The PDK used here is ASAP7 with modified .lib files: the timing, capacitance and power values were changed, while the .lef, .gds and wire RC files are unchanged. All results below are for the modified .lib, and differ from what the original PDK gives.

**src/rtl/uart_pkg.sv**
```systemverilog
// Shared types and helpers for the UART receive path.
// UART_RX_PARITY_EN adds the PARITY state for 8E1 framing.
package uart_pkg;

`ifdef UART_RX_PARITY_EN
    typedef enum logic [2:0] {IDLE, START, DATA, PARITY, STOP, WAIT_IDLE} rx_state_e;
`else
    typedef enum logic [2:0] {IDLE, START, DATA, STOP, WAIT_IDLE} rx_state_e;
`endif

    localparam logic IDLE_LEVEL = 1'b1;

    // Rounded clock divider for one oversample tick.
    function automatic int calc_div(input longint clk_hz, input longint baud, input longint os);
        return int'((clk_hz + (baud * os) / 2) / (baud * os));
    endfunction

endpackage

```
**src/rtl/uart_baud_tick.sv**
```systemverilog
// Oversample tick divider: one-cycle tick every DIV clocks, synchronously clearable.
module uart_baud_tick #(
    parameter int DIV = 54
) (
    input  logic clk,
    input  logic rst,
    input  logic clr,
    output logic tick
);
    localparam int CW = (DIV > 1) ? $clog2(DIV) : 1;

    logic [CW-1:0] cnt;

    always_ff @(posedge clk) begin
        if (rst || clr) begin
            cnt  <= '0;
            tick <= 1'b0;
        end else if (cnt == CW'(DIV - 1)) begin
            cnt  <= '0;
            tick <= 1'b1;
        end else begin
            cnt  <= cnt + 1'b1;
            tick <= 1'b0;
        end
    end

endmodule

```
**src/rtl/uart_rx_deser.sv**
```systemverilog
// UART receiver: synchronizer, oversampled 8N1 deserializer, valid/ready output.
// UART_RX_PARITY_EN selects 8E1 framing with even-parity checking.
import uart_pkg::*;

module uart_rx_deser #(
    parameter int CLK_HZ     = 100000000,
    parameter int BAUD       = 115200,
    parameter int OVERSAMPLE = 16,
    parameter int DATA_BITS  = 8
) (
    input  logic                 sys_clk,
    input  logic                 sys_rst,
    input  logic                 uart_rx,
    output logic [DATA_BITS-1:0] rx_data,
    output logic                 rx_valid,
    input  logic                 rx_ready,
    output logic                 frame_err,
    output logic                 overrun,
    output logic                 break_det
);
    localparam int DIV = calc_div(CLK_HZ, BAUD, OVERSAMPLE);
    localparam int TW  = $clog2(OVERSAMPLE);
    localparam int BW  = (DATA_BITS > 1) ? $clog2(DATA_BITS) : 1;

    logic                 rx_meta_p0, rx_s, rx_s_p2;
    logic                 tick, fall;
    rx_state_e            state, state_n;
    logic [TW-1:0]        tick_cnt;
    logic [BW-1:0]        bit_cnt;
    logic [DATA_BITS-1:0] shreg;
    logic                 div_clr, cnt_clr, cnt_inc, shift_en;
    logic                 byte_done, ferr_set, brk_set, brk_clr;
`ifdef UART_RX_PARITY_EN
    logic                 par_bad, par_err;
`endif

    // Stage p0/p1: two-flop synchronizer; p2: edge-detect history.
    always_ff @(posedge sys_clk) begin
        if (sys_rst) begin
            rx_meta_p0 <= IDLE_LEVEL;
            rx_s       <= IDLE_LEVEL;
            rx_s_p2    <= IDLE_LEVEL;
        end else begin
            rx_meta_p0 <= uart_rx;
            rx_s       <= rx_meta_p0;
            rx_s_p2    <= rx_s;
        end
    end

    assign fall = rx_s_p2 & ~rx_s;

    uart_baud_tick #(.DIV(DIV)) u_tick (
        .clk  (sys_clk),
        .rst  (sys_rst),
        .clr  (div_clr),
        .tick (tick)
    );

    always_comb begin
        state_n   = state;
        div_clr   = 1'b0;
        cnt_clr   = 1'b0;
        cnt_inc   = 1'b0;
        shift_en  = 1'b0;
        byte_done = 1'b0;
        ferr_set  = 1'b0;
        brk_set   = 1'b0;
        brk_clr   = 1'b0;
`ifdef UART_RX_PARITY_EN
        par_err   = 1'b0;
`endif
        case (state)
            IDLE: if (fall) begin
                state_n = START;
                div_clr = 1'b1;
                cnt_clr = 1'b1;
            end
            START: if (tick) begin
                if (tick_cnt == TW'(OVERSAMPLE / 2 - 1)) begin
                    cnt_clr = 1'b1;
                    state_n = rx_s ? IDLE : DATA;
                end else cnt_inc = 1'b1;
            end
            DATA: if (tick) begin
                if (tick_cnt == TW'(OVERSAMPLE - 1)) begin
                    cnt_clr  = 1'b1;
                    shift_en = 1'b1;
                    if (bit_cnt == BW'(DATA_BITS - 1))
`ifdef UART_RX_PARITY_EN
                        state_n = PARITY;
`else
                        state_n = STOP;
`endif
                end else cnt_inc = 1'b1;
            end
`ifdef UART_RX_PARITY_EN
            PARITY: if (tick) begin
                if (tick_cnt == TW'(OVERSAMPLE - 1)) begin
                    cnt_clr  = 1'b1;
                    state_n  = STOP;
                    par_err  = (^shreg) != rx_s;
                    ferr_set = par_err;
                end else cnt_inc = 1'b1;
            end
`endif
            STOP: if (tick) begin
                if (tick_cnt == TW'(OVERSAMPLE - 1)) begin
                    cnt_clr = 1'b1;
                    if (rx_s) begin
                        state_n = IDLE;
`ifdef UART_RX_PARITY_EN
                        byte_done = ~par_bad;
`else
                        byte_done = 1'b1;
`endif
                    end else begin
                        state_n  = WAIT_IDLE;
                        ferr_set = 1'b1;
                        brk_set  = (shreg == '0);
                    end
                end else cnt_inc = 1'b1;
            end
            // Any low sample restarts the idle-time count.
            WAIT_IDLE: if (tick) begin
                if (!rx_s) cnt_clr = 1'b1;
                else if (tick_cnt == TW'(OVERSAMPLE - 1)) begin
                    cnt_clr = 1'b1;
                    brk_clr = 1'b1;
                    state_n = IDLE;
                end else cnt_inc = 1'b1;
            end
            default: state_n = IDLE;
        endcase
    end

    // Stage p3: FSM state, counters and shift register.
    always_ff @(posedge sys_clk) begin
        if (sys_rst) begin
            state     <= IDLE;
            tick_cnt  <= '0;
            bit_cnt   <= '0;
            break_det <= 1'b0;
        end else begin
            state <= state_n;
            if (cnt_clr)      tick_cnt <= '0;
            else if (cnt_inc) tick_cnt <= tick_cnt + 1'b1;
            if (shift_en)
                bit_cnt <= (bit_cnt == BW'(DATA_BITS - 1)) ? '0 : bit_cnt + 1'b1;
            if (brk_set)      break_det <= 1'b1;
            else if (brk_clr) break_det <= 1'b0;
        end
        if (shift_en) shreg <= {rx_s, shreg[DATA_BITS-1:1]};
    end

`ifdef UART_RX_PARITY_EN
    always_ff @(posedge sys_clk) begin
        if (sys_rst || div_clr) par_bad <= 1'b0;
        else if (par_err)       par_bad <= 1'b1;
    end
`endif

    // Stage p4: output register with valid/ready handshake and overrun detection.
    always_ff @(posedge sys_clk) begin
        if (sys_rst) begin
            rx_data   <= '0;
            rx_valid  <= 1'b0;
            frame_err <= 1'b0;
            overrun   <= 1'b0;
        end else begin
            frame_err <= ferr_set;
            overrun   <= 1'b0;
            if (byte_done) begin
                if (!rx_valid || rx_ready) begin
                    rx_data  <= shreg;
                    rx_valid <= 1'b1;
                end else overrun <= 1'b1;
            end else if (rx_valid && rx_ready) rx_valid <= 1'b0;
        end
    end

endmodule

```
**config.mk**
```make
export PLATFORM = asap7
export DESIGN_NAME = uart_rx_deser
export DESIGN_NICKNAME = d
export VERILOG_FILES = /design/src/rtl/uart_pkg.sv /design/src/rtl/uart_baud_tick.sv /design/src/rtl/uart_rx_deser.sv
export SDC_FILE = /design/constraint.sdc
export NUM_CORES = 1
export LEC_CHECK = 0
export BUFFER_PORTS_ARGS = -buffer_cell BUFx2_ASAP7_75t_R
export CAP_MARGIN = 20
export CORE_MARGIN = 1
export CORE_UTILIZATION = 55
export CORNER = TC
export CTS_BUF_LIST = BUFx4_ASAP7_75t_R
export CTS_CLUSTER_SIZE = 10
export DETAILED_ROUTE_END_ITERATION = 8
export PLACE_DENSITY = 0.84
export SYNTH_ARGS = -nofsm -noshare
export SYNTH_HDL_FRONTEND = slang
export SYNTH_SLANG_ARGS = --single-unit
export TC_NLDM_LIB_FILES = /design/modified/asap7sc7p5t_AO_RVT_TT_nldm_211120.lib /design/modified/asap7sc7p5t_INVBUF_RVT_TT_nldm_220122.lib /design/modified/asap7sc7p5t_OA_RVT_TT_nldm_211120.lib /design/modified/asap7sc7p5t_SIMPLE_RVT_TT_nldm_211120.lib /design/modified/asap7sc7p5t_SEQ_RVT_TT_nldm_220123.lib
```
**constraint.sdc**
```tcl
# times in ps, capacitances in fF
create_clock -name sys_clk -period 393 [get_ports sys_clk]
set_input_delay 19.65 -clock sys_clk [delete_from_list [all_inputs] [get_ports sys_clk]]
set_output_delay 19.65 -clock sys_clk [all_outputs]
set_load 5 [all_outputs]
```
**asap7_excerpts/config.mk**
```make
# Excerpt of asap7/config.mk
# A value set with ?= is a default, which the design's own settings replace.
export DONT_USE_CELLS          = *x1p*_ASAP7* *xp*_ASAP7*
export DONT_USE_CELLS          += SDF* ICG*
export MIN_ROUTING_LAYER       ?= M2
export MIN_CLK_ROUTING_LAYER   ?= M4
export MAX_ROUTING_LAYER       ?= M7
```
**asap7_excerpts/tech.lef**
```lef
# Excerpt of asap7/lef/asap7_tech_1x_201209.lef
LAYER M1
  TYPE ROUTING ;
  DIRECTION VERTICAL ;
  PITCH 0.036 ;
  WIDTH 0.018 ;
END M1
LAYER M2
  TYPE ROUTING ;
  DIRECTION HORIZONTAL ;
  WIDTH 0.018 ;
  PITCH 0.045 0.036 ;
END M2
LAYER M3
  TYPE ROUTING ;
  DIRECTION VERTICAL ;
  PITCH 0.036 ;
  WIDTH 0.018 ;
END M3
LAYER M4
  TYPE ROUTING ;
  DIRECTION HORIZONTAL ;
  PITCH 0.048 ;
  WIDTH 0.024 ;
END M4
LAYER M5
  TYPE ROUTING ;
  DIRECTION VERTICAL ;
  PITCH 0.048 ;
  WIDTH 0.024 ;
END M5
LAYER M6
  TYPE ROUTING ;
  DIRECTION HORIZONTAL ;
  PITCH 0.064 ;
  WIDTH 0.032 ;
END M6
LAYER M7
  TYPE ROUTING ;
  DIRECTION VERTICAL ;
  PITCH 0.064 ;
  WIDTH 0.032 ;
  TYPE ROUTING ;
  DIRECTION VERTICAL ;
END M7
# Excerpt of asap7/lef/asap7sc7p5t_28_R_1x_220121a.lef
SITE asap7sc7p5t
  CLASS CORE ;
  SIZE 0.054 BY 0.270 ;
END asap7sc7p5t
```
**asap7_excerpts/setRC.tcl**
```tcl
# Excerpt of asap7/setRC.tcl
# Resistance in kohm and capacitance in fF, per um of wire. Final timing uses extracted values instead.
set_layer_rc -layer M2 -resistance 4.62311E-02 -capacitance 1.84542E-01
set_layer_rc -layer M3 -resistance 3.63251E-02 -capacitance 1.53955E-01
set_layer_rc -layer M4 -resistance 2.03083E-02 -capacitance 1.89434E-01
set_layer_rc -layer M5 -resistance 1.93005E-02 -capacitance 1.71593E-01
set_layer_rc -layer M6 -resistance 1.18619E-02 -capacitance 1.76146E-01
set_layer_rc -layer M7 -resistance 1.25311E-02 -capacitance 1.47030E-01
set_wire_rc -signal -resistance 3.23151E-02 -capacitance 1.73323E-01
set_wire_rc -clock -resistance 5.13971E-02 -capacitance 1.44549E-01
```
**asap7_excerpts/modified/cells.lib**
```liberty
/* modified .lib (not the original values) */
/* An excerpt, not the whole library; the values are the modified ones that the flow read. It holds,
   for a selection of cell families, the type with the most total area after synthesis (run 1). Some
   cells of the worst setup path after layout (run 1) are included. Delay tables are given for some
   arcs of that path, cut to the rows and columns near its slews and loads. Of an arc's conditions,
   only those that set its delay on the path are kept. Further tables are examples, with their first
   few index points only. Units and nominal conditions, the same in each file, are given once. Other
   cells, attributes and tables are omitted. */
/* /design/modified/asap7sc7p5t_AO_RVT_TT_nldm_211120.lib (modified) */
library (asap7sc7p5t_AO_RVT_TT_nldm_211120) {
  delay_model : table_lookup;
  capacitive_load_unit (1,ff);
  leakage_power_unit : "1pW";
  time_unit : "1ps";
  voltage_unit : "1V";
  nom_voltage : 0.7;
  lu_table_template (delay_template_7x7_x1) {
    variable_1 : input_net_transition;
    variable_2 : total_output_net_capacitance;
  }
  cell (AO221x1_ASAP7_75t_R) {
    area : 0.1458;
    pin (Y) {
      direction : output;
      function : "(A1 * A2) + (B1 * B2) + (C)";
      timing () {
        related_pin : "C";
        timing_sense : positive_unate;
        timing_type : combinational;
        when : "(A1 * !A2 * B1 * !B2)";
        cell_fall (delay_template_7x7_x1) {
          index_1 ("10, 20, 40");
          index_2 ("2.88, 5.76");
          values ( \
            "38.9235, 48.933", \
            "41.3139, 51.329", \
            "45.9303, 55.8651" \
          );
        }
      }
    }
    pin (A1) {
      direction : input;
      capacitance : 0.571011;
      rise_capacitance : 0.562554;
      fall_capacitance : 0.571011;
    }
    pin (A2) {
      direction : input;
      capacitance : 0.529503;
      rise_capacitance : 0.526824;
      fall_capacitance : 0.529503;
    }
    pin (B1) {
      direction : input;
      capacitance : 0.626582;
      rise_capacitance : 0.62635;
      fall_capacitance : 0.626582;
    }
    pin (B2) {
      direction : input;
      capacitance : 0.586794;
      rise_capacitance : 0.586794;
      fall_capacitance : 0.58008;
    }
    pin (C) {
      direction : input;
      capacitance : 0.582806;
      rise_capacitance : 0.575055;
      fall_capacitance : 0.582806;
    }
  }
  cell (AOI21x1_ASAP7_75t_R) {
    area : 0.11664;
    leakage_power () {
      value : 76.1754;
    }
    pin (Y) {
      direction : output;
      function : "(!A1 * !B) + (!A2 * !B)";
    }
    pin (A1) {
      direction : input;
      capacitance : 1.34615;
      rise_capacitance : 1.32958;
      fall_capacitance : 1.34615;
    }
    pin (A2) {
      direction : input;
      capacitance : 1.16558;
      rise_capacitance : 1.16558;
      fall_capacitance : 1.16458;
    }
    pin (B) {
      direction : input;
      capacitance : 1.37259;
      rise_capacitance : 1.37259;
      fall_capacitance : 1.3702;
    }
  }
}
/* /design/modified/asap7sc7p5t_INVBUF_RVT_TT_nldm_220122.lib (modified) */
library (asap7sc7p5t_INVBUF_RVT_TT_nldm_211120) {
  lu_table_template (delay_template_7x7_x1) {
    variable_1 : input_net_transition;
    variable_2 : total_output_net_capacitance;
  }
  cell (BUFx2_ASAP7_75t_R) {
    area : 0.0729;
    leakage_power () {
      value : 110.505;
    }
    pin (Y) {
      direction : output;
      function : "A";
      timing () {
        related_pin : "A";
        timing_sense : positive_unate;
        timing_type : combinational;
        cell_rise (delay_template_7x7_x1) {
          index_1 ("5, 10");
          index_2 ("1.44, 2.88");
          values ( \
            "19.8814, 23.7739", \
            "21.9683, 25.779" \
          );
        }
      }
    }
    pin (A) {
      direction : input;
      capacitance : 0.480851;
      rise_capacitance : 0.480851;
      fall_capacitance : 0.480807;
    }
  }
  cell (INVx1_ASAP7_75t_R) {
    area : 0.04374;
    leakage_power () {
      value : 37.8575;
    }
    pin (Y) {
      direction : output;
      function : "!A";
      timing () {
        related_pin : "A";
        timing_sense : negative_unate;
        timing_type : combinational;
        cell_rise (delay_template_7x7_x1) {
          index_1 ("5, 10, 20");
          index_2 ("0.72, 1.44, 2.88");
          values ( \
            "10.0844, 14.3682, 22.7402", \
            "12.7011, 16.9592, 25.2768", \
            "16.9261, 22.2922, 30.9003" \
          );
        }
      }
    }
    pin (A) {
      direction : input;
      capacitance : 0.663323;
      rise_capacitance : 0.663323;
      fall_capacitance : 0.663022;
    }
  }
}
/* /design/modified/asap7sc7p5t_OA_RVT_TT_nldm_211120.lib (modified) */
library (asap7sc7p5t_OA_RVT_TT_nldm_211120) {
  lu_table_template (delay_template_7x7_x1) {
    variable_1 : input_net_transition;
    variable_2 : total_output_net_capacitance;
  }
  cell (OA211x2_ASAP7_75t_R) {
    area : 0.11664;
    leakage_power () {
      value : 131.51;
    }
    pin (Y) {
      direction : output;
      function : "(A1 * B * C) + (A2 * B * C)";
      timing () {
        related_pin : "B";
        timing_sense : positive_unate;
        timing_type : combinational;
        when : "(A1 * A2 * C)";
        cell_fall (delay_template_7x7_x1) {
          index_1 ("40, 80, 160");
          index_2 ("1.44, 2.88");
          values ( \
            "51.0687, 55.3166", \
            "65.9736, 70.3393", \
            "88.6784, 93.6315" \
          );
        }
      }
    }
    pin (A1) {
      direction : input;
      capacitance : 0.444164;
      rise_capacitance : 0.439642;
      fall_capacitance : 0.444164;
    }
    pin (A2) {
      direction : input;
      capacitance : 0.470386;
      rise_capacitance : 0.470152;
      fall_capacitance : 0.470386;
    }
    pin (B) {
      direction : input;
      capacitance : 0.358369;
      rise_capacitance : 0.358369;
      fall_capacitance : 0.35267;
    }
    pin (C) {
      direction : input;
      capacitance : 0.368053;
      rise_capacitance : 0.368053;
      fall_capacitance : 0.360229;
    }
  }
}
/* /design/modified/asap7sc7p5t_SIMPLE_RVT_TT_nldm_211120.lib (modified) */
library (asap7sc7p5t_SIMPLE_RVT_TT_nldm_211120) {
  lu_table_template (delay_template_7x7_x1) {
    variable_1 : input_net_transition;
    variable_2 : total_output_net_capacitance;
  }
  power_lut_template (power_template_7x7_x1) {
    variable_1 : input_transition_time;
    variable_2 : total_output_net_capacitance;
  }
  cell (AND2x2_ASAP7_75t_R) {
    area : 0.08748;
    leakage_power () {
      value : 94.3652;
    }
    pin (Y) {
      direction : output;
      function : "(A * B)";
      timing () {
        related_pin : "B";
        timing_sense : positive_unate;
        timing_type : combinational;
        cell_rise (delay_template_7x7_x1) {
          index_1 ("5, 10, 20");
          index_2 ("1.44, 2.88, 5.76");
          values ( \
            "28.4995, 33.8096, 43.0601", \
            "30.9317, 36.2317, 45.4493", \
            "35.4124, 40.6733, 49.9183" \
          );
        }
      }
      internal_power () {
        related_pin : "B";
        rise_power (power_template_7x7_x1) {
          index_1 ("5, 10");
          index_2 ("1.44, 2.88");
          values ( \
            "0.140078, 0.146419", \
            "0.137372, 0.143644" \
          );
        }
      }
    }
    pin (A) {
      direction : input;
      capacitance : 0.507492;
      rise_capacitance : 0.507492;
      fall_capacitance : 0.493608;
    }
    pin (B) {
      direction : input;
      capacitance : 0.552638;
      rise_capacitance : 0.552326;
      fall_capacitance : 0.552638;
    }
  }
  cell (AND4x1_ASAP7_75t_R) {
    area : 0.10206;
    pin (Y) {
      direction : output;
      function : "(A * B * C * D)";
      timing () {
        related_pin : "C";
        timing_sense : positive_unate;
        timing_type : combinational;
        cell_fall (delay_template_7x7_x1) {
          index_1 ("20, 40");
          index_2 ("0.72, 1.44");
          values ( \
            "30.5725, 34.5526", \
            "38.8034, 42.9178" \
          );
        }
      }
    }
    pin (A) {
      direction : input;
      capacitance : 0.624351;
      rise_capacitance : 0.623136;
      fall_capacitance : 0.624351;
    }
    pin (B) {
      direction : input;
      capacitance : 0.580147;
      rise_capacitance : 0.580147;
      fall_capacitance : 0.568227;
    }
    pin (C) {
      direction : input;
      capacitance : 0.576769;
      rise_capacitance : 0.576769;
      fall_capacitance : 0.562894;
    }
    pin (D) {
      direction : input;
      capacitance : 0.596168;
      rise_capacitance : 0.596168;
      fall_capacitance : 0.582542;
    }
  }
  cell (NAND2x1_ASAP7_75t_R) {
    area : 0.08748;
    leakage_power () {
      value : 86.6737;
    }
    pin (Y) {
      direction : output;
      function : "(!A) + (!B)";
      timing () {
        related_pin : "A";
        timing_sense : negative_unate;
        timing_type : combinational;
        cell_rise (delay_template_7x7_x1) {
          index_1 ("5, 10, 20");
          index_2 ("0.72, 1.44");
          values ( \
            "12.245, 15.7427", \
            "14.2691, 17.8817", \
            "18.5858, 22.1303" \
          );
        }
      }
      internal_power () {
        related_pin : "B";
        rise_power (power_template_7x7_x1) {
          index_1 ("5, 10, 20");
          index_2 ("0.72, 1.44, 2.88");
          values ( \
            "0.162872, 0.169351, 0.174598", \
            "0.156464, 0.16154, 0.167412", \
            "0.150126, 0.153988, 0.159839" \
          );
        }
      }
    }
    pin (A) {
      direction : input;
      capacitance : 0.901067;
      rise_capacitance : 0.901067;
      fall_capacitance : 0.868114;
    }
    pin (B) {
      direction : input;
      capacitance : 0.901201;
      rise_capacitance : 0.899847;
      fall_capacitance : 0.901201;
    }
  }
  cell (NOR2x1_ASAP7_75t_R) {
    area : 0.08748;
    leakage_power () {
      value : 79.6009;
    }
    pin (Y) {
      direction : output;
      function : "(!A * !B)";
      timing () {
        related_pin : "A";
        timing_sense : negative_unate;
        timing_type : combinational;
        cell_rise (delay_template_7x7_x1) {
          index_1 ("5, 10, 20");
          index_2 ("0.72, 1.44, 2.88");
          values ( \
            "8.07165, 10.5117, 15.3186", \
            "9.37932, 11.8386, 16.6705", \
            "11.4555, 14.1921, 19.0499" \
          );
        }
      }
    }
    pin (A) {
      direction : input;
      capacitance : 1.08147;
      rise_capacitance : 1.04084;
      fall_capacitance : 1.08147;
    }
    pin (B) {
      direction : input;
      capacitance : 1.09855;
      rise_capacitance : 1.09855;
      fall_capacitance : 1.09589;
    }
  }
  cell (OR3x1_ASAP7_75t_R) {
    area : 0.08748;
    leakage_power () {
      value : 69.1505;
    }
    pin (Y) {
      direction : output;
      function : "(A) + (B) + (C)";
    }
    pin (A) {
      direction : input;
      capacitance : 0.67432;
      rise_capacitance : 0.67432;
      fall_capacitance : 0.67193;
    }
    pin (B) {
      direction : input;
      capacitance : 0.630491;
      rise_capacitance : 0.617587;
      fall_capacitance : 0.630491;
    }
    pin (C) {
      direction : input;
      capacitance : 0.630817;
      rise_capacitance : 0.616709;
      fall_capacitance : 0.630817;
    }
  }
  cell (OR4x2_ASAP7_75t_R) {
    area : 0.11664;
    pin (Y) {
      direction : output;
      function : "(A) + (B) + (C) + (D)";
      timing () {
        related_pin : "A";
        timing_sense : positive_unate;
        timing_type : combinational;
        cell_fall (delay_template_7x7_x1) {
          index_1 ("20, 40, 80");
          index_2 ("2.88, 5.76");
          values ( \
            "73.5264, 84.7894", \
            "82.0049, 93.2214", \
            "98.4252, 109.666" \
          );
        }
      }
    }
    pin (A) {
      direction : input;
      capacitance : 0.677447;
      rise_capacitance : 0.677447;
      fall_capacitance : 0.67629;
    }
    pin (B) {
      direction : input;
      capacitance : 0.628798;
      rise_capacitance : 0.615438;
      fall_capacitance : 0.628798;
    }
    pin (C) {
      direction : input;
      capacitance : 0.625089;
      rise_capacitance : 0.612117;
      fall_capacitance : 0.625089;
    }
    pin (D) {
      direction : input;
      capacitance : 0.644941;
      rise_capacitance : 0.630916;
      fall_capacitance : 0.644941;
    }
  }
  cell (XNOR2x2_ASAP7_75t_R) {
    area : 0.16038;
    leakage_power () {
      value : 229.441;
    }
    pin (Y) {
      direction : output;
      function : "(A * B) + (!A * !B)";
      timing () {
        related_pin : "B";
        timing_sense : negative_unate;
        timing_type : combinational;
        when : "!A";
        cell_rise (delay_template_7x7_x1) {
          index_1 ("10, 20, 40");
          index_2 ("1.44, 2.88");
          values ( \
            "25.5742, 28.3953", \
            "28.1411, 30.9836", \
            "32.3953, 35.2352" \
          );
        }
      }
    }
    pin (A) {
      direction : input;
      capacitance : 1.26445;
      rise_capacitance : 1.25891;
      fall_capacitance : 1.26445;
    }
    pin (B) {
      direction : input;
      capacitance : 1.22245;
      rise_capacitance : 1.22245;
      fall_capacitance : 1.0865;
    }
  }
}
/* /design/modified/asap7sc7p5t_SEQ_RVT_TT_nldm_220123.lib (modified) */
library (asap7sc7p5t_SEQ_RVT_TT_nldm_220123) {
  lu_table_template (delay_template_7x7) {
    variable_1 : input_net_transition;
    variable_2 : total_output_net_capacitance;
  }
  power_lut_template (passive_power_template_7x1) {
    variable_1 : input_transition_time;
  }
  cell (DFFHQNx1_ASAP7_75t_R) {
    area : 0.2916;
    leakage_power () {
      value : 144.734;
    }
    pin (QN) {
      direction : output;
      function : "IQN";
      timing () {
        related_pin : "CLK";
        timing_sense : non_unate;
        timing_type : rising_edge;
        cell_fall (delay_template_7x7) {
          index_1 ("10, 20, 40, 80");
          index_2 ("2.88, 5.76");
          values ( \
            "74.0334, 89.194", \
            "78.0242, 93.1886", \
            "84.8902, 100.057", \
            "94.3343, 109.51" \
          );
        }
      }
    }
    pin (CLK) {
      direction : input;
      capacitance : 0.560188;
      rise_capacitance : 0.559871;
      fall_capacitance : 0.560188;
      internal_power () {
        when : "(!D * !QN)";
        fall_power (passive_power_template_7x1) {
          index_1 ("5, 10, 20");
          values ( \
            "0.516453, 0.513365, 0.508055" \
          );
        }
      }
    }
    pin (D) {
      direction : input;
      capacitance : 0.65941;
      rise_capacitance : 0.65941;
      fall_capacitance : 0.655733;
    }
    ff (IQN,IQNN) {
      clocked_on : "CLK";
      next_state : "!D";
    }
  }
}
```
(results with the modified .lib)
### Use of the excerpt's cells after synthesis (run 1)

Cells by type
* DFFHQNx1: number 40, area 11.664 um^2
* AND2x2: number 22, area 1.925 um^2
* NAND2x1: number 14, area 1.225 um^2
* INVx1: number 25, area 1.094 um^2
* OA211x2: number 9, area 1.050 um^2
* AOI21x1: number 8, area 0.933 um^2
* BUFx2: number 11, area 0.802 um^2
* XNOR2x2: number 5, area 0.802 um^2
* NOR2x1: number 8, area 0.700 um^2
* OR3x1: number 8, area 0.700 um^2
* AND4x1: number 3, area 0.306 um^2
* AO221x1: number 1, area 0.146 um^2
* OR4x2: number 1, area 0.117 um^2
* other types (19): number 57, area 6.401 um^2
* total: number 212, area 27.862 um^2

### Worst setup path after layout (run 1), arc by arc

Loads are pin plus wire capacitance. Wire resistance can move a delay away from a plain table lookup.

* kind: register -> register
* launch clock arrival: 66.9 ps

Arcs
* DFFHQNx1: timing arc CLK->QN, edges rise->fall, input wire delay 0.0 ps, input slew 32.2 ps, load capacitance 3.59 fF, arc delay 85.8 ps
* OR4x2: timing arc A->Y, edges fall->fall, input wire delay 0.3 ps, input slew 49.5 ps, load capacitance 5.32 fF, arc delay 95.2 ps
* OA211x2: timing arc B->Y, edges fall->fall, input wire delay 0.4 ps, input slew 48.9 ps, load capacitance 0.66 fF, arc delay 52.1 ps
* AO221x1: timing arc C->Y, edges fall->fall, input wire delay 0.0 ps, input slew 13.7 ps, load capacitance 4.13 fF, arc delay 43.8 ps
* AND4x1: timing arc C->Y, edges fall->fall, input wire delay 0.4 ps, input slew 35.5 ps, load capacitance 1.14 fF, arc delay 39.3 ps
* XNOR2x2: timing arc B->Y, edges fall->rise, input wire delay 0.1 ps, input slew 17.3 ps, load capacitance 0.65 fF, arc delay 25.9 ps
* AND2x2: timing arc B->Y, edges rise->rise, input wire delay 0.1 ps, input slew 8.5 ps, load capacitance 0.70 fF, arc delay 27.5 ps

* arrival time: 437.9 ps
* required time: 449.7 ps
* path slack: 11.8 ps

(results with the modified .lib)
==> results of run 1 <==
==> metal layers <==
layer	part of all wire, %	global-route usage [%]	vias up
M6	0	0	0
M7	0	0	-
M3	45	11.5	74
M5	2.0	1.99	0
M2	44	16.2	936
M4	8.8	2.72	10
M1	-	-	743
==> cell families after synthesis <==
logic type	count (synthesis)
AND/OR/NAND/NOR	81
buffers and inverters	44
flip-flops	40
AO/OA/AOI/OAI	38
XOR/XNOR	9
==> state kept, by name, indices dropped and copies added, names as in the netlist <==
signal	flops
u_tick.tick	1
rx_s_p2	1
rx_data	8
rx_meta_p0	1
rx_valid	1
shreg	8
break_det	1
tick_cnt	4
overrun	1
bit_cnt	3
state	3
rx_s	1
u_tick.cnt	6
frame_err	1
==> synth_stat cells (all sizes together) <==
library cell  number
DFFHQN            40
INV               27
AND2              23
BUF               17
NAND2             14
AND3              10
NOR2               9
OA211              9
AOI21              8
OR3                8
AO21               7
AND5               6
OA21               5
XNOR2              5
OAI21              4
XOR2               4
AND4               3
OR2                3
OR4                3
AO32               2
OR5                2
AO221              1
AOI221             1
OA22               1
==> stage by stage <==
stage               power (mW)  hold slack (ps)  cells  instance area (µm²)
finish                   0.241             6.67    286                 31.2
CTS                      0.242             5.37    286                 31.2
global route             0.248             7.17    286                 31.2
global placement         0.169             51.7    274                 29.9
detailed placement       0.169             52.0    274                 29.9
floorplan                0.162             39.2    212                 27.9
==> path summary, 6_finish.rpt <==
check / from / endpoint / depth (start not counted)
max: tick_cnt[3] / tick_cnt[3] / 6
min: sys_rst / state[0] / 4
max reg2reg: tick_cnt[3] / tick_cnt[3] / 6
min reg2reg: rx_meta_p0 / rx_s / 1
==> cell type report <==
class	instances	area, µm²
Clock inverter	3	0.496
Timing Repair Buffer	31	2.49
Inverter	27	1.21
Fill cell	246	18.5
Sequential cell	40	11.7
Clock buffer	5	0.510
Multi-Input combinational cell	128	13.3
Tap cell	52	1.52
==> critical path, stage by stage (launching register included) <==
cell                  delay (ps)
DFFHQNx1_ASAP7_75t_R          86
OR4x2_ASAP7_75t_R             95
OA211x2_ASAP7_75t_R           52
AO221x1_ASAP7_75t_R           44
AND4x1_ASAP7_75t_R            39
XNOR2x2_ASAP7_75t_R           26
AND2x2_ASAP7_75t_R            27
==> repair_timing <==
| action | 4_1_cts | 5_1_grt |
|---|---|---|
| resized for setup | 0 | 0 |
| hold buffers | 4 | 0 |
| hold endpoints to repair | 5 | 0 |
==> report_power, final <==
group | switching (mW) | leakage (nW) | internal, mW
combinational | 0.0260 | 15.9 | 0.0226
clock | 0.0494 | 0.740 | 0.0262
sequential | 0.00498 | 5.49 | 0.112
==> flow_summary.rst, run 1 <==
.. list-table::
   :header-rows: 1

   * - Metric
     - Value
   * - Utilization after layout
     - 62.8%
   * - CTS tree
     - done
   * - Worst-case headroom to the max-slew limit
     - 77.8%
   * - Endpoint kind of the worst setup timing path
     - register
   * - Tmin final
     - 381 ps
   * - Portion of the post-synthesis area used by sequential elements
     - 41.9%
   * - Worst Setup Path Type
     - reg -> reg
   * - Share of the cycle needed by the critical path after routing
     - 97.0%
   * - Number of DRC violations after detailed-routing iteration 0
     - 35
   * - Synth warn
     - 1
   * - Initial core utilization
     - 56.1%
   * - Post-Place Setup Slack
     - 10.7 ps
   * - Fraction of layout cells with a size suffix above 1
     - 39.7%
   * - Diode count
     - 0
   * - Outcome
     - completed
   * - CP required
     - 450 ps
   * - Last weighted congestion value of the routability-driven placer
     - 0.503
   * - Largest cells by area after synthesis
     - DFFHQNx1_ASAP7_75t_R (42%), AND2x2_ASAP7_75t_R (6.9%), NAND2x1_ASAP7_75t_R (4.4%)
   * - Post-Synthesis Cell Area
     - between 20 and 30 µm²
   * - Root buf cell
     - BUFx4_ASAP7_75t_R
   * - TritonCTS sink count
     - 40
   * - Maximum clock insertion buffer count
     - 2
   * - Setup repair after global routing missed its margin
     - false
   * - Setup TNS
     - 0 ps
   * - Fin Clk Skew
     - around 4.5 ps
   * - Synthesized instance count
     - 212
   * - Via density
     - 6.16
   * - Reg2reg setup slack
     - 12 ps
   * - DRT M2 WL
     - 174 µm
   * - 1st-pass router iterations
     - 2
   * - Setup slack after layout
     - ~12 ps
   * - Fraction of post-synthesis cell area in the top cell type by area
     - 41.9%
   * - Vert. Die Dim
     - roughly 9 µm
   * - Number of global-route vias before repair
     - 1601
   * - Worst Setup Start Kind
     - register
   * - Number of routed nets with antenna violations
     - 0
   * - Row count
     - 26
   * - Count of vias placed by the detailed router
     - about 1800
   * - Static leakage
     - 22.1 nW
   * - Number of clock buffers inserted by TritonCTS
     - 5
   * - Final hold viol count
     - 0
   * - Count of state elements after synthesis
     - 40
   * - Clock latency on the worst-skew pair
     - slightly below 70 ps
   * - Remaining design rule violation count
     - 0
   * - Achievable frequency
     - between 2000 and 3000 MHz
   * - Sum of M4 wire segment lengths after detailed routing
     - 35 µm
   * - Number of nets in the finished design
     - 237
   * - Clock edge transition at the registers on the reported setup and hold paths
     - 32 ps
   * - H-tree levels
     - 2
   * - Final routed wire length divided by cell count
     - ~1.4 µm
   * - Area fraction in and, or, nand and nor cells after synthesis
     - a little over a quarter
   * - Xor and xnor fraction of the mapped netlist area
     - 5.18%
   * - Arr. time, crit path
     - 438 ps
   * - Core Area
     - 49.7 µm²
   * - First-pass GRT wire length
     - 681 µm
   * - Routed length on M3
     - roughly 180 µm
   * - Area of the die
     - 83.1 µm²
   * - Final global-route overflow total
     - 0
   * - Input/output buffers
     - 15
   * - Most frequent cells in the layout
     - DFFHQNx1_ASAP7_75t_R (40), INVx1_ASAP7_75t_R (25), AND2x2_ASAP7_75t_R (22)
   * - Highest ir drop seen on vdd
     - 0.00228 V
   * - Number of placed I/O pins
     - 16
   * - Layout-stage area growth over the synthesis result
     - 11.9%
   * - # Max-Cap Violations
     - 0
   * - Largest net degree at the start of global routing
     - 17
   * - Slew @ Worst Pin
     - 71.2 ps
   * - Total Wirelength
     - around 400 µm
   * - Area leader, netlist
     - DFFHQNx1_ASAP7_75t_R
   * - Final setup violation count
     - 0
   * - Pins over their slew limit
     - 0
   * - Worst hold path class
     - in -> reg
   * - Combinational family with the most area after synthesis
     - simple AND/OR/NAND/NOR gates
   * - Number of buffers inserted by post-CTS setup repair
     - 0
   * - Count of different cell masters after synthesis
     - 32
   * - Highest net fanout along the worst path
     - 5
   * - Average instance area after synthesis
     - 0.131 µm²
   * - Compound-Gate Fraction of Synth Area
     - 15.4%
   * - Nets in the synthesized netlist
     - 216
   * - Power per cell area
     - between 7000 and 8000 nW/µm²
   * - Leading cell type in the layout, fill and taps excluded
     - DFFHQNx1_ASAP7_75t_R
   * - GRT Resource Usage Total
     - 6.60%
   * - Half-perimeter wire length after detailed placement
     - 300 µm
   * - Width of the die
     - ~9.1 µm
   * - Area share of fa/ha/maj cells after synthesis
     - 0%
No activity file was read; power rests on OpenSTA's default activity.
==> inputs of run 2 (changes only) <==
- CORE_UTILIZATION: 55 -> 61
- PLACE_DENSITY: 0.84 -> 0.87
- clock period: 393 -> 460 ps (I/O delays scaled with it)
(results with the modified .lib)
==> run 2 against run 1 <==
  * Via count is 0.62% lower
  * Design area decreased by 3.3%
  * Combinational power is 15% lower
  * First-iteration DRC count fell by 29%
  * Clock skew rose by 0.15 ps
  * Non-clock buffer count is 7 lower
  * Sequential power decreased by 16%
  * Final cell count fell by 3.8%
  * Count of clock-buffer cells in the layout stayed put
  * Critical path depth is the same
  * Register-to-register slack improved by 31 ps
  * Critical path type unchanged
  * Largest cell class unchanged
  * Largest power group unchanged
==> flow_summary.rst, run 2 (same netlist as run 1, synthesis figures left out) <==
.. list-table::
   :header-rows: 1

   * - Metric
     - Value
   * - Vert. Die Dim
     - 8.76 µm (-3.9%)
   * - Setup TNS
     - 0 ps (unchanged)
   * - Final global-route overflow total
     - 0 (unchanged)
   * - Total Wirelength
     - 400 µm (unchanged)
   * - Achievable frequency
     - 2400 MHz (-8.5%)
   * - Share of the cycle needed by the critical path after routing
     - 90.6% (-6.4 points)
   * - Slew @ Worst Pin
     - 159 ps (+87.6 ps)
   * - Number of routed nets with antenna violations
     - 0 (unchanged)
   * - Initial core utilization
     - 64.2% (+8.1 points)
   * - Number of buffers inserted by post-CTS setup repair
     - 0 (unchanged)
   * - Tmin final
     - 417 ps (+35.6 ps)
   * - # Max-Cap Violations
     - 0 (unchanged)
   * - Worst Setup Start Kind
     - register
   * - Input/output buffers
     - 15 (unchanged)
   * - Remaining design rule violation count
     - 0 (unchanged)
   * - Pins over their slew limit
     - 0 (unchanged)
   * - Count of vias placed by the detailed router
     - 1752 (-0.62%)
   * - Cell-internal power
     - 0.135 mW (-16%)
   * - Number of filler instances in the final layout
     - 227 (-7.7%)
   * - Outcome
     - completed
   * - Static leakage
     - 21.0 nW (-5.0%)
   * - Biggest registers after layout
     - rx_data: 8 flops, shreg: 8 flops, u_tick.cnt: 6 flops
   * - Largest net degree at the start of global routing
     - 18 (+1)
   * - Worst-case headroom to the max-slew limit
     - 50.4% (-27 points)
   * - Worst hold margin
     - 5.12 ps (-1.55 ps)
   * - Worst hold path stage count
     - 3 (-1)
   * - Endpoint kind of the worst setup timing path
     - register
   * - Highest ir drop seen on vdd
     - 0.00211 V (-7.5%)
   * - Row count
     - 24 (-7.7%)
   * - CTS tree
     - done
   * - Final setup violation count
     - 0 (unchanged)
   * - Core Area
     - 43.4 µm² (-13%)
   * - Diode count
     - 0 (unchanged)
   * - Number of placed I/O pins
     - 16 (unchanged)
   * - Most frequent cells in the layout
     - DFFHQNx1_ASAP7_75t_R (40), INVx1_ASAP7_75t_R (25), AND2x2_ASAP7_75t_R (22)
   * - Last weighted congestion value of the routability-driven placer
     - 0.496 (-1.5%)
   * - Clock edge transition at the registers on the reported setup and hold paths
     - 32 ps (about the same)
   * - Layout-stage area growth over the synthesis result
     - 8.22%
   * - Total area of multi-input combinational cells
     - 13.3 µm² (unchanged)
   * - Fraction of power consumed by combinational cells
     - 20.5% (+0.3 points)
   * - Fin Clk Skew
     - 4.67 ps (+0.149 ps)
   * - Worst Setup Path Type
     - reg -> reg
   * - Post-Place Setup Slack
     - 48.7 ps (+38.1 ps)
   * - First-pass GRT wire length
     - 678 µm (-0.44%)
   * - H-tree levels
     - 2 (unchanged)
   * - Number of global-route vias before repair
     - 1572 (-1.8%)
   * - Switching part of the total
     - 33.2% (-0.093 points)
   * - Maximum clock insertion buffer count
     - 2 (unchanged)
   * - Sequential share of power
     - 48.7% (+0.2 points)
   * - Number of clock buffers inserted by TritonCTS
     - 5 (unchanged)
   * - Via density
     - 6.37 (+3.4%)
   * - Worst r2r path cells
     - 6 (unchanged)
   * - GRT Resource Usage Total
     - 6.75% (+0.14 points)
   * - Total power draw
     - 0.202 mW (-16%)
   * - Power per cell area
     - 6680 nW/µm² (-14%)
   * - Clock power frac
     - 30.8% (-0.6 points)
   * - TritonCTS sink count
     - 40 (unchanged)
   * - Switching component of the power
     - 0.0670 mW (-17%)
   * - Setup slack after layout
     - 43.3 ps (+31.4 ps)
   * - Worst hold path class
     - in -> reg
   * - Half-perimeter wire length after detailed placement
     - 289 µm (-3.7%)
   * - 1st-pass router iterations
     - 2 (unchanged)
   * - Leading cell type in the layout, fill and taps excluded
     - DFFHQNx1_ASAP7_75t_R
   * - Final routed wire length divided by cell count
     - 1.45 µm (+4.0%)
   * - Root buf cell
     - BUFx4_ASAP7_75t_R
   * - Width of the die
     - 8.76 µm (-3.9%)
   * - Register area
     - 11.7 µm² (unchanged)
   * - Highest net fanout along the worst path
     - 10 (+5)
   * - Fraction of layout cells with a size suffix above 1
     - 37.9% (-1.9 points)
   * - CP required
     - 510 ps (+61 ps)
   * - Number of DRC violations after detailed-routing iteration 0
     - 25 (-29%)
   * - Area of the die
     - 76.7 µm² (-7.7%)
   * - Number of nets in the finished design
     - 230 (-3.0%)
   * - Final hold viol count
     - 0 (unchanged)
   * - Arr. time, crit path
     - 467 ps (+29 ps)
   * - Setup repair after global routing missed its margin
     - false
   * - Clock latency on the worst-skew pair
     - 68 ps (about the same)
==> run 2: cell types whose count changed in the layout (fill, tap and decap cells not counted) <==
| cell | before | now |
|---|---|---|
| INVx3_ASAP7_75t_R | 0 | 1 |
| CKINVDCx5p33_ASAP7_75t_R | 1 | 0 |
| BUFx6f_ASAP7_75t_R | 1 | 0 |
| BUFx3_ASAP7_75t_R | 11 | 6 |
| BUFx2_ASAP7_75t_R | 19 | 18 |
==> run 2: layout make-up <==
class                      instances  area share (%)
tap                               48            4.64
clock buffer                       5            1.69
multi-input combinational        128            44.1
inverter                          27            4.01
clock inverter                     3           0.822
timing repair buffer              24            6.09
sequential                        40            38.7
==> run 2: path summary, 6_finish.rpt <==
check / endpoint / slack (ps) / from
max reg2reg: bit_cnt[1] / 43 / tick_cnt[1]
min: rx_meta_p0 / 5 / uart_rx
max: bit_cnt[1] / 43 / tick_cnt[1]
min reg2reg: rx_s / 57 / rx_meta_p0
==> run 2: per-stage QoR <==
stage / cell area [µm²] / cells / util [%]
after global placement: 29.2 / 264 / 67.2
final: 30.2 / 275 / 69.5
after CTS: 30.2 / 275 / 69.5
after global routing: 30.2 / 275 / 69.5
after floorplan: 27.9 / 212 / -
after detailed placement: 29.2 / 264 / 67.2
==> run 2: power by group through the flow <==
stage	Combinational (mW)	Sequential, mW	Clock (mW)
finish	0.0413	0.0982	0.0620
CTS	0.0408	0.0982	0.0626
global placement	0.0401	0.102	0
global route	0.0426	0.0984	0.0655
detailed placement	0.0402	0.102	0
floorplan	0.0368	0.102	0
==> run 2: worst max-delay path, stage by stage (launching register included) <==
cell and delay [ps]:
DFFHQNx1_ASAP7_75t_R 91, OR5x1_ASAP7_75t_R 90, OR3x1_ASAP7_75t_R 69, OR2x2_ASAP7_75t_R 53, BUFx3_ASAP7_75t_R 39, OAI21x1_ASAP7_75t_R 18, AND3x1_ASAP7_75t_R 40
==> run 2: per-layer routing <==
layer	wire, µm	global-route usage [%]	share of wire, %
M7	0	0	0
M6	0	0	0
M5	12	2.81	3.0
M4	35	2.25	8.8
M3	179	12.4	45
M2	172	15.6	43
==> run 2: timing repair <==
action	in CTS	in global routing
resized for setup	0	0
hold endpoints to repair	5	0
hold buffers	3	0
setup endpoints to repair	0	0
==> inputs of run 3 (changes only) <==
- REMOVE_ABC_BUFFERS: default -> 1
- SKIP_LAST_GASP: default -> 1
(results with the modified .lib)
==> run 3 against run 2 <==
  * Final cell count stayed put
  * Sequential share of layout area up 0.056 points
  * Power decreased by 2.1%
  * Register-to-register slack barely moved
  * Sequential power barely moved
  * Largest cell class unchanged
==> flow_summary.rst, run 3 (same netlist as run 1, synthesis figures left out) <==
.. list-table::
   :header-rows: 1

   * - Metric
     - Value
   * - Sum of M4 wire segment lengths after detailed routing
     - 36 µm (+2.9%)
   * - Layout-stage area growth over the synthesis result
     - 8.06%
   * - Routed length on M3
     - 174 µm (-2.8%)
   * - Final standard cell area without fillers
     - 30.1 µm² (-0.14%)
   * - Number of buffers inserted by post-CTS setup repair
     - 0 (unchanged)
   * - Static leakage
     - 21.0 nW (-0.27%)
   * - Leading cell type in the layout, fill and taps excluded
     - DFFHQNx1_ASAP7_75t_R
   * - Worst Setup Start Kind
     - register
   * - Clock latency on the worst-skew pair
     - 67 ps (about the same)
   * - Input/output buffers
     - 15 (unchanged)
   * - Clock edge transition at the registers on the reported setup and hold paths
     - 29 ps (-2 ps)
   * - Number of clock buffers inserted by TritonCTS
     - 5 (unchanged)
   * - Highest net fanout along the worst path
     - 10 (unchanged)
   * - Final setup violation count
     - 0 (unchanged)
   * - Half-perimeter wire length after detailed placement
     - 286 µm (-1.2%)
   * - Maximum clock insertion buffer count
     - 2 (unchanged)
   * - Root buf cell
     - BUFx4_ASAP7_75t_R
   * - GRT Max-Usage Layer
     - M2
   * - Grt M3 use
     - 11.2% (-1.2 points)
   * - TritonCTS sink count
     - 40 (unchanged)
   * - Total Wirelength
     - 394 µm (-1.5%)
   * - Final hold viol count
     - 0 (unchanged)
   * - Worst Setup Path Type
     - reg -> reg
   * - Setup TNS
     - 0 ps (unchanged)
   * - Diode count
     - 0 (unchanged)
   * - Arr. time, crit path
     - 468 ps (about the same)
   * - Number of nets in the finished design
     - 230 (unchanged)
   * - 1st-pass router iterations
     - 4 (+2)
   * - Last weighted congestion value of the routability-driven placer
     - 0.493 (-0.65%)
   * - Via density
     - 6.31 (-1.0%)
   * - First-pass GRT wire length
     - 669 µm (-1.3%)
   * - Number of placed I/O pins
     - 16 (unchanged)
   * - Power per cell area
     - 6550 nW/µm² (-2.0%)
   * - Worst hold path class
     - in -> reg
   * - CP required
     - 510 ps (about the same)
   * - Area of the die
     - 76.7 µm² (unchanged)
   * - Final routed wire length divided by cell count
     - 1.43 µm (-1.5%)
   * - Achievable frequency
     - 2390 MHz (-0.27%)
   * - Outcome
     - completed
   * - Width of the die
     - 8.76 µm (unchanged)
   * - Slew @ Worst Pin
     - 152 ps (-6.54 ps)
   * - Number of global-route vias before repair
     - 1514 (-3.7%)
   * - Highest ir drop seen on vdd
     - 0.00197 V (-6.5%)
   * - Share of the cycle needed by the critical path after routing
     - 90.8% (+0.25 points)
   * - DRT M2 WL
     - 174 µm (+1.2%)
   * - Endpoint kind of the worst setup timing path
     - register
   * - Remaining design rule violation count
     - 0 (unchanged)
   * - Final global-route overflow total
     - 0 (unchanged)
   * - CTS tree
     - done
   * - Number of DRC violations after detailed-routing iteration 0
     - 54 (+120%)
   * - Fraction of layout cells with a size suffix above 1
     - 37.9% (unchanged)
   * - Setup repair after global routing missed its margin
     - false
   * - Initial core utilization
     - 64.2% (unchanged)
   * - M4 Usage GRT
     - 2.47% (+0.21 points)
   * - Biggest registers after layout
     - rx_data: 8 flops, shreg: 8 flops, u_tick.cnt: 6 flops
   * - Routing usage on M2
     - 17.0% (+1.3 points)
   * - Core Area
     - 43.4 µm² (unchanged)
   * - Pins over their slew limit
     - 0 (unchanged)
   * - Count of vias placed by the detailed router
     - 1734 (-1.0%)
   * - H-tree levels
     - 2 (unchanged)
   * - Worst-case headroom to the max-slew limit
     - 52.4% (+2.0 points)
   * - Instance area at placement
     - 29.2 µm² (unchanged)
   * - Row count
     - 24 (unchanged)
   * - Most frequent cells in the layout
     - DFFHQNx1_ASAP7_75t_R (40), INVx1_ASAP7_75t_R (25), AND2x2_ASAP7_75t_R (22)
   * - Worst hold margin
     - 7.26 ps (+2.15 ps)
   * - Fin Clk Skew
     - 3.61 ps (-1.06 ps)
   * - Vert. Die Dim
     - 8.76 µm (unchanged)
   * - Number of filler instances in the final layout
     - 222 (-2.2%)
   * - Number of routed nets with antenna violations
     - 0 (unchanged)
   * - Total power draw
     - 0.197 mW (-2.1%)
   * - Largest net degree at the start of global routing
     - 18 (unchanged)
   * - # Max-Cap Violations
     - 0 (unchanged)
   * - GRT Resource Usage Total
     - 6.63% (-0.12 points)
   * - Tmin final
     - 418 ps (+1.14 ps)
[run 3: cell types whose count changed in the layout (fill, tap and decap cells not counted)]
| cell | delta |
|---|---|
| INVx4_ASAP7_75t_R | -1 |
| INVx2_ASAP7_75t_R | +2 |
| INVx3_ASAP7_75t_R | -1 |
[run 3: layer usage]
layer | part of all wire [%] | vias to the layer above
M7 | 0 | -
M6 | 0 | 0
M5 | 2.3 | 0
M4 | 9.1 | 15
M3 | 44 | 75
M2 | 44 | 915
M1 | - | 729
[run 3: power breakdown]
group / total (mW) / internal [mW] / leakage (nW) / switching (mW)
Clock: 0.0582 / 0.0205 / 0.635 / 0.0378
Sequential: 0.0983 / 0.0956 / 5.49 / 0.00272
Combinational: 0.0407 / 0.0175 / 14.8 / 0.0232
Total: 0.197 / 0.134 / 21.0 / 0.0637
[run 3: final timing paths]
path	start	to	slack, ps	depth (start not counted)
setup / recovery	tick_cnt[1]	bit_cnt[1]	42	6
hold / removal	uart_rx	rx_meta_p0	7	3
setup reg to reg	tick_cnt[1]	bit_cnt[1]	42	6
hold reg to reg	rx_meta_p0	rx_s	58	1
[run 3: critical path: stages (launching register included)]
cell and delay [ps]:
DFFHQNx1_ASAP7_75t_R 90, OR5x1_ASAP7_75t_R 90, OR3x1_ASAP7_75t_R 69, OR2x2_ASAP7_75t_R 53, BUFx3_ASAP7_75t_R 39, OAI21x1_ASAP7_75t_R 19
AND3x1_ASAP7_75t_R 40
[run 3: per-stage QoR]
step	utilization, %	setup WS (ps)	cells
2_1_floorplan	-	24.0	195
3_3_place_gp	67.2	53.4	264
3_5_place_dp	67.2	47.6	264
4_1_cts	69.4	44.3	275
5_1_grt	69.4	31.5	275
6_report	69.4	42.1	275
[run 3: final cells by class]
type,instances,area [µm²],area share (%)
Inverter,27,1.21,4.02
Multi-Input combinational cell,128,13.3,44.1
Sequential cell,40,11.7,38.7
Clock buffer,5,0.510,1.69
Clock inverter,3,0.204,0.678
Tap cell,48,1.40,4.65
Timing Repair Buffer,24,1.84,6.10
[run 3: repair_timing]
action / CTS / global route
endpoints found under the setup margin: 0 / 0
hold endpoints to repair: 5 / 0
gates resized for setup: 0 / 0
hold buffers: 3 / 0
